### config.mk
export PLATFORM = ihp-sg13g2
export DESIGN_NAME = popcount_seq
export DESIGN_NICKNAME = d
export VERILOG_FILES = /design/src/rtl/popcount_seq_pkg.sv /design/src/rtl/popcnt_chunk.sv /design/src/rtl/popcount_seq.sv
export SDC_FILE = /design/constraint.sdc
export NUM_CORES = 1
export LEC_CHECK = 0
export BUFFER_PORTS_ARGS = -buffer_cell sg13g2_buf_2
export CAP_MARGIN = 20
export CORE_UTILIZATION = 45
export CTS_CLUSTER_SIZE = 7
export DETAILED_ROUTE_END_ITERATION = 10
export MAX_ROUTING_LAYER = Metal4
export PLACE_DENSITY_LB_ADDON = 0.3
export SYNTH_ARGS = -nofsm -noshare
export SYNTH_HDL_FRONTEND = slang
export SYNTH_SLANG_ARGS = --single-unit
### constraint.sdc
create_clock -name clk -period 3.3 [get_ports clk]
set_clock_uncertainty 0.15 [all_clocks]
set_input_delay 0.33 -clock clk [delete_from_list [all_inputs] [get_ports clk]]
set_output_delay 0.33 -clock clk [all_outputs]
set_load 0.02 [all_outputs]
### src/rtl/popcount_seq_pkg.sv
// Shared definitions for the sequential population counter:
// the FSM state encoding and a constant clog2 helper used for port and register sizing.
package popcount_seq_pkg;

    typedef enum logic [1:0] {
        IDLE  = 2'd0,
        COUNT = 2'd1,
        DONE  = 2'd2
    } state_t;

    // Ceiling log2, returns 0 for an argument of 1.
    function automatic int clog2(input int value);
        int result;
        int v;
        result = 0;
        v = value - 1;
        while (v > 0) begin
            result = result + 1;
            v = v >> 1;
        end
        return result;
    endfunction

endpackage

### src/rtl/popcnt_chunk.sv
// Combinational population count of one CHUNK-bit slice.
// The result is just wide enough to hold CHUNK.
module popcnt_chunk
    import popcount_seq_pkg::*;
#(
    parameter int CHUNK = 16,
    localparam int CW = clog2(CHUNK + 1)
) (
    input  logic [CHUNK-1:0] bits,
    output logic [CW-1:0]    count
);

    // Sum the individual bits of the slice.
    always_comb begin
        count = '0;
        for (int i = 0; i < CHUNK; i++) begin
            count = count + CW'(bits[i]);
        end
    end

endmodule

### src/rtl/popcount_seq.sv
// Sequential population counter with valid/ready handshakes on both sides.
// A captured word is counted CHUNK bits per cycle through a single popcnt_chunk
// instance, and the registered total is held until the consumer takes it.
// Optional feature: define POPCOUNT_THRESH_EN to add the thresh input and the
// out_ge compare output (out_count >= threshold captured with the word).
module popcount_seq
    import popcount_seq_pkg::*;
#(
    parameter int WIDTH = 255,
    parameter int CHUNK = 16,
    localparam int NCHUNK = (WIDTH + CHUNK - 1) / CHUNK,
    localparam int OUT_W  = clog2(WIDTH + 1)
) (
    input  logic             clk,
    input  logic             rst,
    input  logic             in_valid,
    output logic             in_ready,
    input  logic [WIDTH-1:0] in_data,
    output logic             out_valid,
    input  logic             out_ready,
    output logic [OUT_W-1:0] out_count,
`ifdef POPCOUNT_THRESH_EN
    input  logic [OUT_W-1:0] thresh,
    output logic             out_ge,
`endif
    output logic             busy
);

    // The captured word is zero-padded up to a whole number of chunks, so the
    // last chunk's bits above WIDTH contribute nothing to the count.
    localparam int PAD_W = NCHUNK * CHUNK;
    localparam int CW    = clog2(CHUNK + 1);
    localparam int IDX_W = (NCHUNK > 1) ? clog2(NCHUNK) : 1;

    state_t             state;
    logic [PAD_W-1:0]   data_q;
    logic [IDX_W-1:0]   idx;
    logic [OUT_W-1:0]   acc;
    logic [CHUNK-1:0]   chunk_bits;
    logic [CW-1:0]      chunk_cnt;
    logic [OUT_W-1:0]   sum;
    logic               last_chunk;
`ifdef POPCOUNT_THRESH_EN
    logic [OUT_W-1:0]   thresh_q;
`endif

    // Select the chunk addressed by idx for the shared chunk counter.
    always_comb begin
        chunk_bits = '0;
        for (int i = 0; i < NCHUNK; i++) begin
            if (idx == IDX_W'(i)) begin
                chunk_bits = data_q[i*CHUNK +: CHUNK];
            end
        end
    end

    popcnt_chunk #(
        .CHUNK (CHUNK)
    ) u_chunk (
        .bits  (chunk_bits),
        .count (chunk_cnt)
    );

    // Running total including the current chunk; it cannot exceed WIDTH, so OUT_W bits never overflow.
    always_comb begin
        sum        = acc + OUT_W'(chunk_cnt);
        last_chunk = (idx == IDX_W'(NCHUNK - 1));
    end

    // Control FSM with registered handshake outputs, accumulator and result registers.
    always_ff @(posedge clk) begin
        if (rst) begin
            state     <= IDLE;
            in_ready  <= 1'b1;
            out_valid <= 1'b0;
            out_count <= '0;
            busy      <= 1'b0;
            acc       <= '0;
            idx       <= '0;
            data_q    <= '0;
`ifdef POPCOUNT_THRESH_EN
            thresh_q  <= '0;
            out_ge    <= 1'b0;
`endif
        end else begin
            case (state)
                IDLE: begin
                    if (in_valid && in_ready) begin
                        data_q   <= PAD_W'(in_data);
                        acc      <= '0;
                        idx      <= '0;
                        in_ready <= 1'b0;
                        busy     <= 1'b1;
                        state    <= COUNT;
`ifdef POPCOUNT_THRESH_EN
                        thresh_q <= thresh;
`endif
                    end
                end
                COUNT: begin
                    acc <= sum;
                    if (last_chunk) begin
                        idx       <= '0;
                        busy      <= 1'b0;
                        out_valid <= 1'b1;
                        out_count <= sum;
                        state     <= DONE;
`ifdef POPCOUNT_THRESH_EN
                        out_ge    <= (sum >= thresh_q);
`endif
                    end else begin
                        idx <= idx + 1'b1;
                    end
                end
                DONE: begin
                    if (out_ready) begin
                        out_valid <= 1'b0;
                        in_ready  <= 1'b1;
                        state     <= IDLE;
                    end
                end
                default: begin
                    state     <= IDLE;
                    in_ready  <= 1'b1;
                    out_valid <= 1'b0;
                    busy      <= 1'b0;
                end
            endcase
        end
    end

endmodule

# After elaboration in Yosys (flattened, before gate mapping)
# Index checks and enable logic that the tools add are counted.
# word_totals
regBits	280
latch_bits	0
ramBits	0
rom_bits	0
in_bits	259
output_inout_bits	11
n_memories	0
# op_classes
add_sub_neg	17
multipliers	0
div	0
order_cmp	0
n_eq_ne	20
n_shift	0
mux	34
bitwise_logic	3
reduce_logical	11
# ops
op	n
2-to-1 mux 16 bit	16
adder 5 x 1 -> 5 bit	14
equality test 4 bit (second input constant)	8
equality test 4 x 3 -> 1 bit (second input constant)	4
one-hot mux 8 bit (2 select lines)	1
AND reduction 3 bit	4
one-hot mux 1 bit (3 select lines)	3
adder 8 x 5 -> 8 bit	1
equality test 4 x 2 -> 1 bit (second input constant)	2
2-to-1 mux 4 bit	2
2-to-1 mux 8 bit	1
one-hot mux 4 bit (2 select lines)	1
2-to-1 mux 1 bit	6
2-to-1 mux 2 bit	3
!= test 2 bit (second input constant)	3
one-hot mux 2 bit (3 select lines)	1
AND reduction 2 bit	3
adder 4 x 1 -> 4 bit (second input constant)	1
equality test 4 x 1 -> 1 bit (second input constant)	1
zero test 4 bit	1
NOT 1 bit	3
adder 1 x 1 -> 2 bit	1
equality test 2 x 1 -> 1 bit (second input constant)	1
equality test 2 bit (second input constant)	1
other kinds (3)	3

# Longest topological paths before layout
# Gate-level depths: netlist (run 1).
# depth
word_depth	34
depth_mapped	29
mapped_depth_nobuf	18

# Modules after synthesis
# Synthesis (run 1) repeated with hierarchy kept, for this count alone.
# hier_totals
cells_unflattened	1752
area_unflattened_um2	27091.7
# by_module_without_submodules
module	instances	cells_per_inst	area_per_inst_um2
popcount_seq	1	1655	26039.4
popcnt_chunk	1	97	1052.3

# Worst setup path after synthesis (run 1)
# OpenSTA, ideal clock, no wires.
# synth_timing
path_type	register to register
from	reg idx[3]
to	reg acc[5]
t_arrival_ps	3114
required_ps	3029
setup_slack_ps	-84
stages_incl_launch_ff	27
period_less_slack_ps	3384
path_cell_list	dfrbpq_1 > buf_8 > buf_8 > buf_4 > mux2_1 > a221oi_1 > nand4_1 > buf_1 > xnor2_1 > mux2_1 > buf_2 > and4_1 > buf_8 > nor3_1 > buf_4 > nor2_1 > or4_1 > a22oi_1 > or3_1 > buf_8 > xor2_1 > a21oi_2 > o21ai_1 > buf_2 > nand4_1 > or4_1 > nand3_1
# synth_between
elab_chain_cells	34
elab_cells_between_ends	49
# synth_rtl
item	line_no	source
start, declared	popcount_seq.sv:37	logic [IDX_W-1:0] idx;
start signal, assigned	popcount_seq.sv:112	idx <= idx + 1'b1;
zero test 4 bit	popcount_seq.sv:51	if (idx == IDX_W'(i)) begin
2-to-1 mux 16 bit (15 in a row)	popcount_seq.sv:51	
2-to-1 mux 16 bit (*)	popcount_seq.sv:51	
adder 1 x 1 -> 2 bit	popcnt_chunk.sv:17	count = count + CW'(bits[i]);
adder 5 x 1 -> 5 bit (13 in a row)	popcnt_chunk.sv:17	
adder 5 x 1 -> 5 bit (*)	popcnt_chunk.sv:17	
adder 8 x 5 -> 8 bit (*)	popcount_seq.sv:66	sum = acc + OUT_W'(chunk_cnt);
one-hot mux 8 bit (2 select lines) (*)	popcount_seq.sv:86	case (state)
end signal, assigned	popcount_seq.sv:101	acc <= sum;
end, declared	popcount_seq.sv:38	logic [OUT_W-1:0] acc;
# Mark *: on every way between the ends. The rest lies on a longest branch, timed or not.
# A chain may end at the register's enable or synchronous reset.

# Worst setup path in the final report (run 1)
# layout_timing
from	reg idx[1]
to	reg out_count[7]
# layout_between
elab_chain_cells	33
elab_cells_between_ends	49
# layout_rtl
item	line_no	source
zero test 4 bit	popcount_seq.sv:51	
2-to-1 mux 16 bit (16 in a row)	popcount_seq.sv:51	
adder 1 x 1 -> 2 bit	popcnt_chunk.sv:17	
adder 5 x 1 -> 5 bit (14 in a row)	popcnt_chunk.sv:17	
adder 8 x 5 -> 8 bit	popcount_seq.sv:66	
end signal, assigned	popcount_seq.sv:106	out_count <= sum;
end, declared	popcount_seq.sv:21	output logic [OUT_W-1:0] out_count,
# Several ways; a longest one is shown, not always the timed one.

==> metrics.md, run 1 <==
| Metric | Value |
|---|---|
| Cell area power density | `roughly 250 nW/um2` |
| Vias in the first global route | `16.4k` |
| Final worst setup slack | `-0.562 ns` |
| Number of buffers created by CTS | `49` |
| Max Slew Vio Count | `0` |
| Crit share post-route | `1.17` |
| Max H-tree Level | `3` |
| Grt total ovfl | `0` |
| CTS tree | `done` |
| Placed Cells | `~2.7k` |
| Clock root buffer master | `buf_8` |
| Power Total | `between 0.009 and 0.01 W` |
| Critical Path Fanout Max | `8` |
| GP Congestion | `around 0.77` |
| Final setup vio count | `12` |
| Yosys warns | `1` |
| Initial Util | `0.455` |
| IO Port Bufs | `269` |
| WL/cell | `30.0 um` |
| Pins over their fanout limit | `0` |
| Setup crit start kind | `flip-flop` |
| Core box area | `~65,000 um2` |
| Die W | `approximately 290 um` |
| Area grow syn2layout | `28.4%` |
| Number of clock sinks | `between 200 and 300` |
| Dominant cells by area after synthesis | `dfrbpq_1 47%, nand2_1 14%, a21oi_1 9.3%` |
| Required time of the critical path | `3.34 ns` |
| ANT cells | `0` |
| First-pass GRT wire length | `roughly 120,000 um` |
| GRT Util Overall | `0.176` |
| Synth top area share | `0.467` |
| Lkg Pwr | `between 1500 and 2000 nW` |
| Vias/cell | `5.97` |
| Final cell count without fillers | `roughly 2.8k` |
| DIE HEIGHT | `between 200 and 300 um` |
| Post-synthesis sequential area ratio | `0.467` |
| DRC viols | `0` |
| Failing checks | `setup timing` |
| Largest net degree at the start of global routing | `9` |
| Reg area | `~14,000 um2` |
| Arr. time, crit path | `between 3 and 4 ns` |
| Initial antenna violation count | `0` |
| Endpoint class of the critical path | `flip-flop` |
| Worst-path clk slew | `about 0.030 ns` |
| DRT Wirelength | `about 84,000 um` |
| # nets final | `approximately 3.1k` |
| Die area | `84,300 um2` |
| Most frequent cell after synthesis | `nand2_1` |
| Final hold violation count | `0` |
| Post-layout util | `0.584` |
| Cell variety after synth | `40` |
| # Taps | `0` |
| DR vias | `about 17k` |
| HP Class | `in2reg` |
| 1st-pass router iterations | `5` |
| Min Tclk post-route | `between 3 and 4 ns` |
| Ys flop type | `dfrbpq_1` |
| Status | `finished, violations left` |
| Share of cells above drive strength 1 | `0.162` |
| Drt initial violations | `about 1.5k` |
| Fillers | `roughly 3.6k` |
| Synth cell count leaders | `570 x nand2_1, 301 x a21oi_1, 280 x dfrbpq_1` |
| Max_cap viols | `0` |
| R2R Setup Slk | `-0.56 ns` |
| Clock latency on the worst-skew pair | `~0.32 ns` |
| Achievable clock frequency | `roughly 260 MHz` |
| Dpl hpwl | `approximately 71,000 um` |
| Post-synth top area cell | `dfrbpq_1` |
| ANT nets after route | `0` |
| Maximum VDD drop | `around 9.3 mV` |
| Kind of critical path | `reg2reg` |
| Number of I/O pins | `270` |
| Slew headroom | `0.868` |
| Footprint of the multi-input gates | `13,200 um2` |
| Post-Synthesis Cells | `~1.9k` |
| Mapped Area | `slightly below 30,000 um2` |
| Row count | `67` |
| CTS max path bufs | `3` |
| Worst-margin pin slew | `0.330 ns` |
| Syn Area/Cell | `roughly 15 um2` |
| Number of synthesized register bits | `280` |
| Unrepaired setup endpoints after global routing | `yes` |
power by group:
group	switching [W]	total, W	internal, W
clock network	0.00105	0.00303	0.00198
logic	0.000724	0.00128	0.000553
registers	0.000127	0.00499	0.00486
total	0.00190	0.00930	0.00740
layer usage:
layer / vias to the layer above / global-route usage / routed length [um]
Metal5: - / - / 0
Metal4: 0 / 0.0127 / 7180
Metal2: 7584 / 0.310 / 40300
Metal1: 8273 / - / -
Metal3: 873 / 0.199 / 36700
worst max-delay path, cell delays in order, from the launching register on:
cell      delay (ns)
dfrbpq_2        0.25
buf_2           0.12
and2_2          0.12
a221oi_1        0.19
o21ai_1         0.15
a221oi_1        0.25
buf_2           0.15
xnor2_1         0.14
nand3_1         0.15
buf_1           0.12
a221oi_1        0.19
a221oi_1        0.09
buf_2           0.13
o21ai_1         0.11
nand3_1         0.12
a221oi_1        0.20
or3_1           0.20
xor2_1          0.18
a21oi_2         0.10
o21ai_1         0.12
buf_2           0.12
nand4_1         0.11
buf_2           0.11
xor2_1          0.11
a21oi_1         0.09
kinds of logic after synthesis:
kind of cell / share of synthesized area
AO/OA/AOI/OAI: 0.159
XOR/XNOR: 0.0124
buffers and inverters: 0.0842
flip-flops: 0.467
multiplexers: 0.0310
other: 0.000247
AND/OR/NAND/NOR: 0.246
cells in the final DEF (no fill, tap or decap), drive strengths merged:
master,netlist,layout
buf,209,788
nand2,571,571
a21oi,304,304
tiehi,1,280
dfrbpq,280,280
nand3,80,80
o21ai,53,53
a22oi,52,52
nor2,49,49
mux2,46,46
a221oi,41,41
inv,31,31
nand3b,26,26
and2,22,22
a21o,20,20
nor2b,20,20
nand4,19,19
xnor2,18,18
nand2b,17,17
or2,17,17
nor3,17,17
or4,12,12
or3,10,10
and3,8,8
and4,8,8
xor2,7,7
nor4,3,3
mux4,2,2
dlygate4sd3,0,2
worst paths after layout:
kind,from,end,cells after the start
worst min register to register,out_count[1],out_count[1],2
worst min-delay path,in_data[199],data_q[199],3
worst max-delay path,idx[1],out_count[7],24
worst max register to register,idx[1],out_count[7],24
cell type report:
type,instances,area share
clock buffers,57,0.0553
inverters,31,0.00467
multi-input cells,1422,0.352
flip-flops and latches,280,0.364
tie cells,280,0.0539
repair buffers,733,0.170
through the flow:
step	hold WS [ns]	setup TNS, ns	worst slack (ns)	instance area (um2)
after floorplan	0.126	0	0.00706	31500
after global placement	0.136	-3.37	-0.364	34800
after detailed placement	0.141	-9.32	-0.863	34900
after CTS	0.00484	-3.57	-0.368	37500
after global routing	0.00180	-8.79	-0.783	37700
final	0.0372	-5.92	-0.562	37700
sequential cells by signal, summed over array words and instances (netlist names):
name,count
data_q,255
acc,8
out_count,8
idx,4
state,2
busy,1
in_ready,1
out_valid,1
repair_timing:
item                                   CTS  global route
resized for setup                       39            14
setup endpoints to repair               14            14
setup buffers                           40            20
endpoints found under the hold margin    0             2
pin swaps                               51            39
cloned                                   0             0
hold buffers                             0             2
Power figures use the tool's default switching activity.
==> run 2, diff against run 1 <==
CORE_ASPECT_RATIO = 0.75   (was not set)
SETUP_SLACK_MARGIN = 0.1   (was not set)
==> run 2 against run 1 <==
Compared with the run above: the run still ends with setup timing unresolved; routed wire length up 3.0%; die area up 0.22%; clock-buffer cell count down 4; largest power group unchanged; fmax down 2.7%; flip-flop and latch count unchanged; register-to-register slack worse by 0.11 ns; critical path depth up 3; critical path type unchanged; clock power up 6.9%; power up 2.6%; largest cell class unchanged; cell count up 0.61%.
==> metrics.md, run 2 (synthesis results as in run 1) <==
| Metric | Value |
|---|---|
| Vias in the first global route | `16.9k (+3.0%)` |
| Largest net degree at the start of global routing | `9 (unchanged)` |
| Status | `finished, violations left` |
| Final hold violation count | `0 (unchanged)` |
| Depth of the worst register-to-register path | `27 (+13%)` |
| Most common cell after layout, fill and taps aside | `nand2_1` |
| # Taps | `0 (unchanged)` |
| Crit-path slowest cell | `or3_2` |
| Hold path startpoint | `in_data[26]` |
| Min Tclk post-route | `3.97 ns (+0.109 ns)` |
| Grt total ovfl | `0 (unchanged)` |
| GRT Max-Usage Layer | `Metal2` |
| DRT Wirelength | `86,800 um (+3.0%)` |
| CTS max path bufs | `3 (unchanged)` |
| Die area | `84,500 um2 (+0.22%)` |
| WL/cell | `30.8 um (+2.4%)` |
| Failing checks | `setup timing` |
| GR Util Metal4 | `0.00282 (-0.00988)` |
| Number of I/O pins | `270 (unchanged)` |
| Setup crit start kind | `flip-flop` |
| Largest regs | `data_q: 255 flops, acc: 8 flops, out_count: 8 flops` |
| Die W | `330 um (+14%)` |
| Number of clock sinks | `280 (unchanged)` |
| Critical Path Fanout Max | `8 (unchanged)` |
| 1st-pass router iterations | `7 (+2)` |
| Lkg Pwr | `1860 nW (-1.1%)` |
| Slew headroom | `0.768 (-0.101)` |
| Final setup vio count | `13 (+1)` |
| Hold depth | `3 (unchanged)` |
| First-pass GRT wire length | `125,000 um (+2.6%)` |
| Placed Cells | `2,704 (+0.60%)` |
| HP Class | `in2reg` |
| Drt initial violations | `1,404 (-4.4%)` |
| Unrepaired setup endpoints after global routing | `yes` |
| Most frequent cells in the layout | `567 x nand2_1, 397 x buf_1, 320 x buf_2` |
| Clock root buffer master | `buf_16` |
| Kind of critical path | `reg2reg` |
| # nets final | `3,077 (+0.69%)` |
| ANT nets after route | `0 (unchanged)` |
| Largest register FFs | `255 (unchanged)` |
| Worst-path clk slew | `0.02 ns (about the same)` |
| DRC viols | `0 (unchanged)` |
| Worst reg2reg endpoint | `acc[4]` |
| Final worst setup slack | `-0.671 ns (-0.109 ns)` |
| Number of hold buffers added after CTS | `0 (unchanged)` |
| Max_cap viols | `0 (unchanged)` |
| Maximum VDD drop | `7.44 mV (-20%)` |
| Max Slew Vio Count | `0 (unchanged)` |
| Core box area | `64,500 um2 (about the same)` |
| WHS Endpoint | `data_q[26]` |
| Max incr delay on CP | `0.27 ns (+0.02 ns)` |
| DR vias | `16.8k (+0.37%)` |
| Area grow syn2layout | `29.6%` |
| IO Port Bufs | `269 (unchanged)` |
| Cell area power density | `251 nW/um2 (+1.6%)` |
| Final cell count without fillers | `2,820 (+0.61%)` |
| Worst R2R Start | `idx[1]` |
| ANT cells | `0 (unchanged)` |
| Endpoint class of the critical path | `flip-flop` |
| Arr. time, crit path | `3.96 ns (+0.06 ns)` |
| Row count | `58 (-13%)` |
| Grt Metal2 use | `0.285 (-0.0247)` |
| R2R Setup Slk | `-0.67 ns (-0.11 ns)` |
| Metal3 Use GR | `0.235 (+0.0360)` |
| Initial Util | `0.455 (about the same)` |
| Most flop-heavy register | `data_q` |
| GP Congestion | `0.811 (+6.0%)` |
| CTS tree | `done` |
| Number of buffers created by CTS | `49 (unchanged)` |
| GRT Util Overall | `0.179 (+0.00310)` |
| Achievable clock frequency | `252 MHz (-2.7%)` |
| DIE HEIGHT | `256 um (-12%)` |
| Share of cells above drive strength 1 | `0.163 (+0.000440)` |
| Crit share post-route | `1.20 (+0.0331)` |
| Power Total | `0.00954 W (+2.6%)` |
| Clock latency on the worst-skew pair | `0.27 ns (-0.05 ns)` |
| Fillers | `3,518 (-1.1%)` |
| Pins over their fanout limit | `0 (unchanged)` |
| Worst-margin pin slew | `0.583 ns (+0.252 ns)` |
| Dpl hpwl | `73,200 um (+2.6%)` |
| Top cell by count, worst path | `buf_1` |
| Vias/cell | `5.95 (-0.23%)` |
| Initial antenna violation count | `0 (unchanged)` |
| Required time of the critical path | `3.29 ns (-0.05 ns)` |
| Max H-tree Level | `3 (unchanged)` |
-- run 2: cell count changes in the layout (fill, tap and decap cells not counted), moves of 2 or more --
cell	delta
dlygate4sd3_1	-2
nor2b_1	-3
nand2_1	+2
buf_16	+8
and2_2	-2
buf_1	+21
buf_2	-8
nor2b_2	+3
buf_4	+3
inv_2	+2
nand2_2	-2
and2_1	+2
buf_8	-5
-- run 2: metal layers --
metal / vias to the layer above / wire length, um
Metal3: 770 / 43000
Metal5: - / 0
Metal2: 7730 / 38700
Metal1: 8292 / -
Metal4: 0 / 5020
-- run 2: where the power goes --
group / switching, W / internal (W) / total [W]
registers: 0.000131 / 0.00486 / 0.00500
logic: 0.000748 / 0.000553 / 0.00130
clock network: 0.00107 / 0.00217 / 0.00324
-- run 2: area by class of cell --
| cell class | count | area (um2) | share of cell area |
|---|---|---|---|
| timing repair buffer | 754 | 6590 | 0.173 |
| multi-input combinational | 1422 | 13300 | 0.349 |
| clock buffer | 53 | 2250 | 0.0592 |
| sequential | 280 | 13700 | 0.361 |
| inverter | 31 | 174 | 0.00458 |
| tie | 280 | 2030 | 0.0534 |
-- run 2: worst max-delay path by stage --
| stage | startpoint | endpoint |
|---|---|---|
| after floorplan | idx[0] | acc[5] |
| after global placement | idx[3] | acc[5] |
| after detailed placement | idx[3] | acc[5] |
| after CTS | idx[3] | acc[5] |
| after global routing | idx[3] | acc[5] |
| final | idx[1] | acc[4] |
-- run 2: what timing repair did --
| action | in CTS | in global routing |
|---|---|---|
| setup buffers | 36 | 27 |
| pin swaps | 43 | 46 |
| setup endpoints to repair | 14 | 15 |
| resized for setup | 29 | 24 |
| endpoints found under the hold margin | 0 | 0 |
-- run 2: critical path, delay by kind of cell, from the launching register on --
kind | cells | cell delay [ns]
flops | 1 | 0.23
buf+inv | 9 | 0.91
simple gates | 10 | 1.28
compound gates | 7 | 1.09
xor+xnor | 1 | 0.18
-- run 2: through the flow --
| step | utilization | hold WS, ns | setup slack, ns | area [um2] | TNS [ns] |
|---|---|---|---|---|---|
| after floorplan | - | 0.126 | 0.0123 | 31500 | 0 |
| after global placement | 0.543 | 0.137 | -0.506 | 35000 | -4.92 |
| after detailed placement | 0.543 | 0.140 | -0.669 | 35000 | -6.70 |
| after CTS | 0.584 | 0.0331 | -0.439 | 37700 | -4.44 |
| after global routing | 0.590 | 0.0433 | -0.812 | 38000 | -9.51 |
| final | 0.590 | 0.0817 | -0.671 | 38000 | -7.45 |
==> run 3, diff against run 2 <==
RECOVER_POWER = 50   (was not set)
==> run 3 against run 2 <==
Compared with the run above: non-clock buffer count unchanged; hold slack about the same; global-route usage did not move; flip-flop and latch count stayed put; first-iteration DRC count increased by 6.1%; die area is the same; sequential share of layout area about the same; the flow still finishes with violations (setup timing).
==> metrics.md, run 3 (synthesis results as in run 1) <==
| Metric | Value |
|---|---|
| R2R Setup Slk | `-0.68 ns (about the same)` |
| Power Total | `0.00953 W (about the same)` |
| Drt initial violations | `1,489 (+6.1%)` |
| Clk pwr share | `0.340 (about the same)` |
| Cell area power density | `251 nW/um2 (about the same)` |
| Vias in the first global route | `16.9k (unchanged)` |
| Net Sw Frac | `0.204 (-0.000380)` |
| Core box area | `64,500 um2 (unchanged)` |
| Internal power | `0.00759 W (about the same)` |
| WHS Endpoint | `data_q[26]` |
| Number of I/O pins | `270 (unchanged)` |
| Clock root buffer master | `buf_16` |
| Worst-path clk slew | `0.02 ns (about the same)` |
| 1st-pass router iterations | `6 (-1)` |
| Slew headroom | `0.804 (+0.0365)` |
| Top cell by count, worst path | `buf_1` |
| # nets final | `3,077 (unchanged)` |
| P_sw | `0.00194 W (-0.26%)` |
| Initial antenna violation count | `0 (unchanged)` |
| Endpoint class of the critical path | `flip-flop` |
| Crit-path slowest cell | `or3_2` |
| Worst-margin pin slew | `0.491 ns (-0.0915 ns)` |
| Reg power frac | `0.524 (about the same)` |
| Most frequent cells in the layout | `567 x nand2_1, 411 x buf_1, 308 x buf_2` |
| Row count | `58 (unchanged)` |
| Achievable clock frequency | `251 MHz (-0.32%)` |
| Dpl hpwl | `73,200 um (unchanged)` |
| Most flop-heavy register | `data_q` |
| Share of cells above drive strength 1 | `0.158 (-0.00496)` |
| Clock latency on the worst-skew pair | `0.27 ns (about the same)` |
| Hold_ws | `0.0821 ns (+0.000313 ns)` |
| DRT Wirelength | `86,700 um (about the same)` |
| Depth of the worst register-to-register path | `28 (+3.7%)` |
| CTS tree | `done` |
| Largest regs | `data_q: 255 flops, acc: 8 flops, out_count: 8 flops` |
| Lkg Pwr | `1860 nW (about the same)` |
| Vias/cell | `5.97 (+0.30%)` |
| Hold path startpoint | `in_data[26]` |
| Largest net degree at the start of global routing | `9 (unchanged)` |
| Max incr delay on CP | `0.27 ns (about the same)` |
| Final cell count without fillers | `2,820 (unchanged)` |
| DRC viols | `0 (unchanged)` |
| Final hold violation count | `0 (unchanged)` |
| Grt total ovfl | `0 (unchanged)` |
| Finished Cell Area | `38,000 um2 (about the same)` |
| Crit share post-route | `1.21 (+0.00393)` |
| GRT Util Overall | `0.179 (unchanged)` |
| WL/cell | `30.8 um (about the same)` |
| Worst reg2reg endpoint | `acc[4]` |
| DR vias | `16.8k (+0.30%)` |
| Number of clock sinks | `280 (unchanged)` |
| Number of buffers created by CTS | `49 (unchanged)` |
| Die area | `84,500 um2 (unchanged)` |
| Initial Util | `0.455 (unchanged)` |
| Setup crit start kind | `flip-flop` |
| Placed Cells | `2,704 (unchanged)` |
| Final worst setup slack | `-0.684 ns (-0.0130 ns)` |
| Area grow syn2layout | `29.5% (about the same)` |
| Die W | `330 um (unchanged)` |
| Unrepaired setup endpoints after global routing | `yes` |
| Cell Area, Placed | `35,000 um2 (unchanged)` |
| First-pass GRT wire length | `125,000 um (unchanged)` |
| Most common cell after layout, fill and taps aside | `nand2_1` |
| Hold depth | `3 (unchanged)` |
| Maximum VDD drop | `7.41 mV (-0.36%)` |
| Kind of critical path | `reg2reg` |
| IO Port Bufs | `269 (unchanged)` |
| Failing checks | `setup timing` |
| Final setup vio count | `13 (unchanged)` |
| DIE HEIGHT | `256 um (unchanged)` |
| Largest register FFs | `255 (unchanged)` |
| Min Tclk post-route | `3.98 ns (+0.0130 ns)` |
| Status | `finished, violations left` |
| Max_cap viols | `0 (unchanged)` |
| HP Class | `in2reg` |
| GP Congestion | `0.811 (unchanged)` |
| Fillers | `3,526 (+0.23%)` |
| Critical Path Fanout Max | `6 (-2)` |
| Max H-tree Level | `3 (unchanged)` |
| Worst R2R Start | `idx[3]` |
| Post-layout util | `0.589 (about the same)` |
| Arr. time, crit path | `3.98 ns (+0.02 ns)` |
| ANT nets after route | `0 (unchanged)` |
| Pins over their fanout limit | `0 (unchanged)` |
| Comb pwr share | `0.136 (about the same)` |
| Max Slew Vio Count | `0 (unchanged)` |
| # Taps | `0 (unchanged)` |
| CTS max path bufs | `3 (unchanged)` |
| Required time of the critical path | `3.29 ns (about the same)` |
| ANT cells | `0 (unchanged)` |
run 3: cell count changes in the layout (fill, tap and decap cells not counted):
cell   previous run  this run
buf_2           320       308
buf_1           397       411
buf_4            17        15
run 3: worst max path at each step:
stage                         to    from  cells past startpoint
final                     acc[4]  idx[3]                     28
after global routing      acc[5]  idx[3]                     25
after CTS                 acc[5]  idx[3]                     25
after detailed placement  acc[5]  idx[3]                     26
after global placement    acc[5]  idx[3]                     25
after floorplan           acc[5]  idx[0]                     26
run 3: critical path, delay by kind of cell (launching register included):
family          cells  cell delay [ns]
mux                 1             0.16
compound gates      5             0.78
buf+inv            10             0.93
flops               1             0.20
xor+xnor            1             0.18
simple gates       11             1.45
run 3: power groups by stage:
stage          combinational, W  clock [W]  sequential (W)
6_report                0.00130    0.00324         0.00499
5_1_grt                 0.00141    0.00337         0.00501
4_1_cts                 0.00122    0.00325         0.00499
3_5_place_dp            0.00116          0         0.00503
3_3_place_gp            0.00112          0         0.00502
2_1_floorplan          0.000796          0         0.00494
run 3: metrics by stage:
stage          setup WS, ns  TNS [ns]
2_1_floorplan        0.0123         0
3_3_place_gp         -0.506     -4.92
3_5_place_dp         -0.669     -6.70
4_1_cts              -0.439     -4.44
5_1_grt              -0.812     -9.51
6_report             -0.684     -7.60
run 3: routing by layer:
layer / vias up / global-route usage / wire length, um
Metal5: - / - / 0
Metal4: 0 / 0.00282 / 5280
Metal1: 8297 / - / -
Metal2: 7706 / 0.285 / 38500
Metal3: 839 / 0.235 / 43000
run 3: timing repair:
item                                    CTS  global route
endpoints found under the setup margin   14            15
setup buffers                            36            27
pin swaps                                43            46
resized for setup                        29            24
hold buffers                              0             0
run 3: cell type report:
cell class                      instances  area (um2)  area share
Sequential cell                       280       13700       0.361
Clock buffer                           53        2250      0.0592
Multi-Input combinational cell       1422       13300       0.349
Timing Repair Buffer                  754        6550       0.172
Tie cell                              280        2030      0.0535
Inverter                               31         174     0.00458
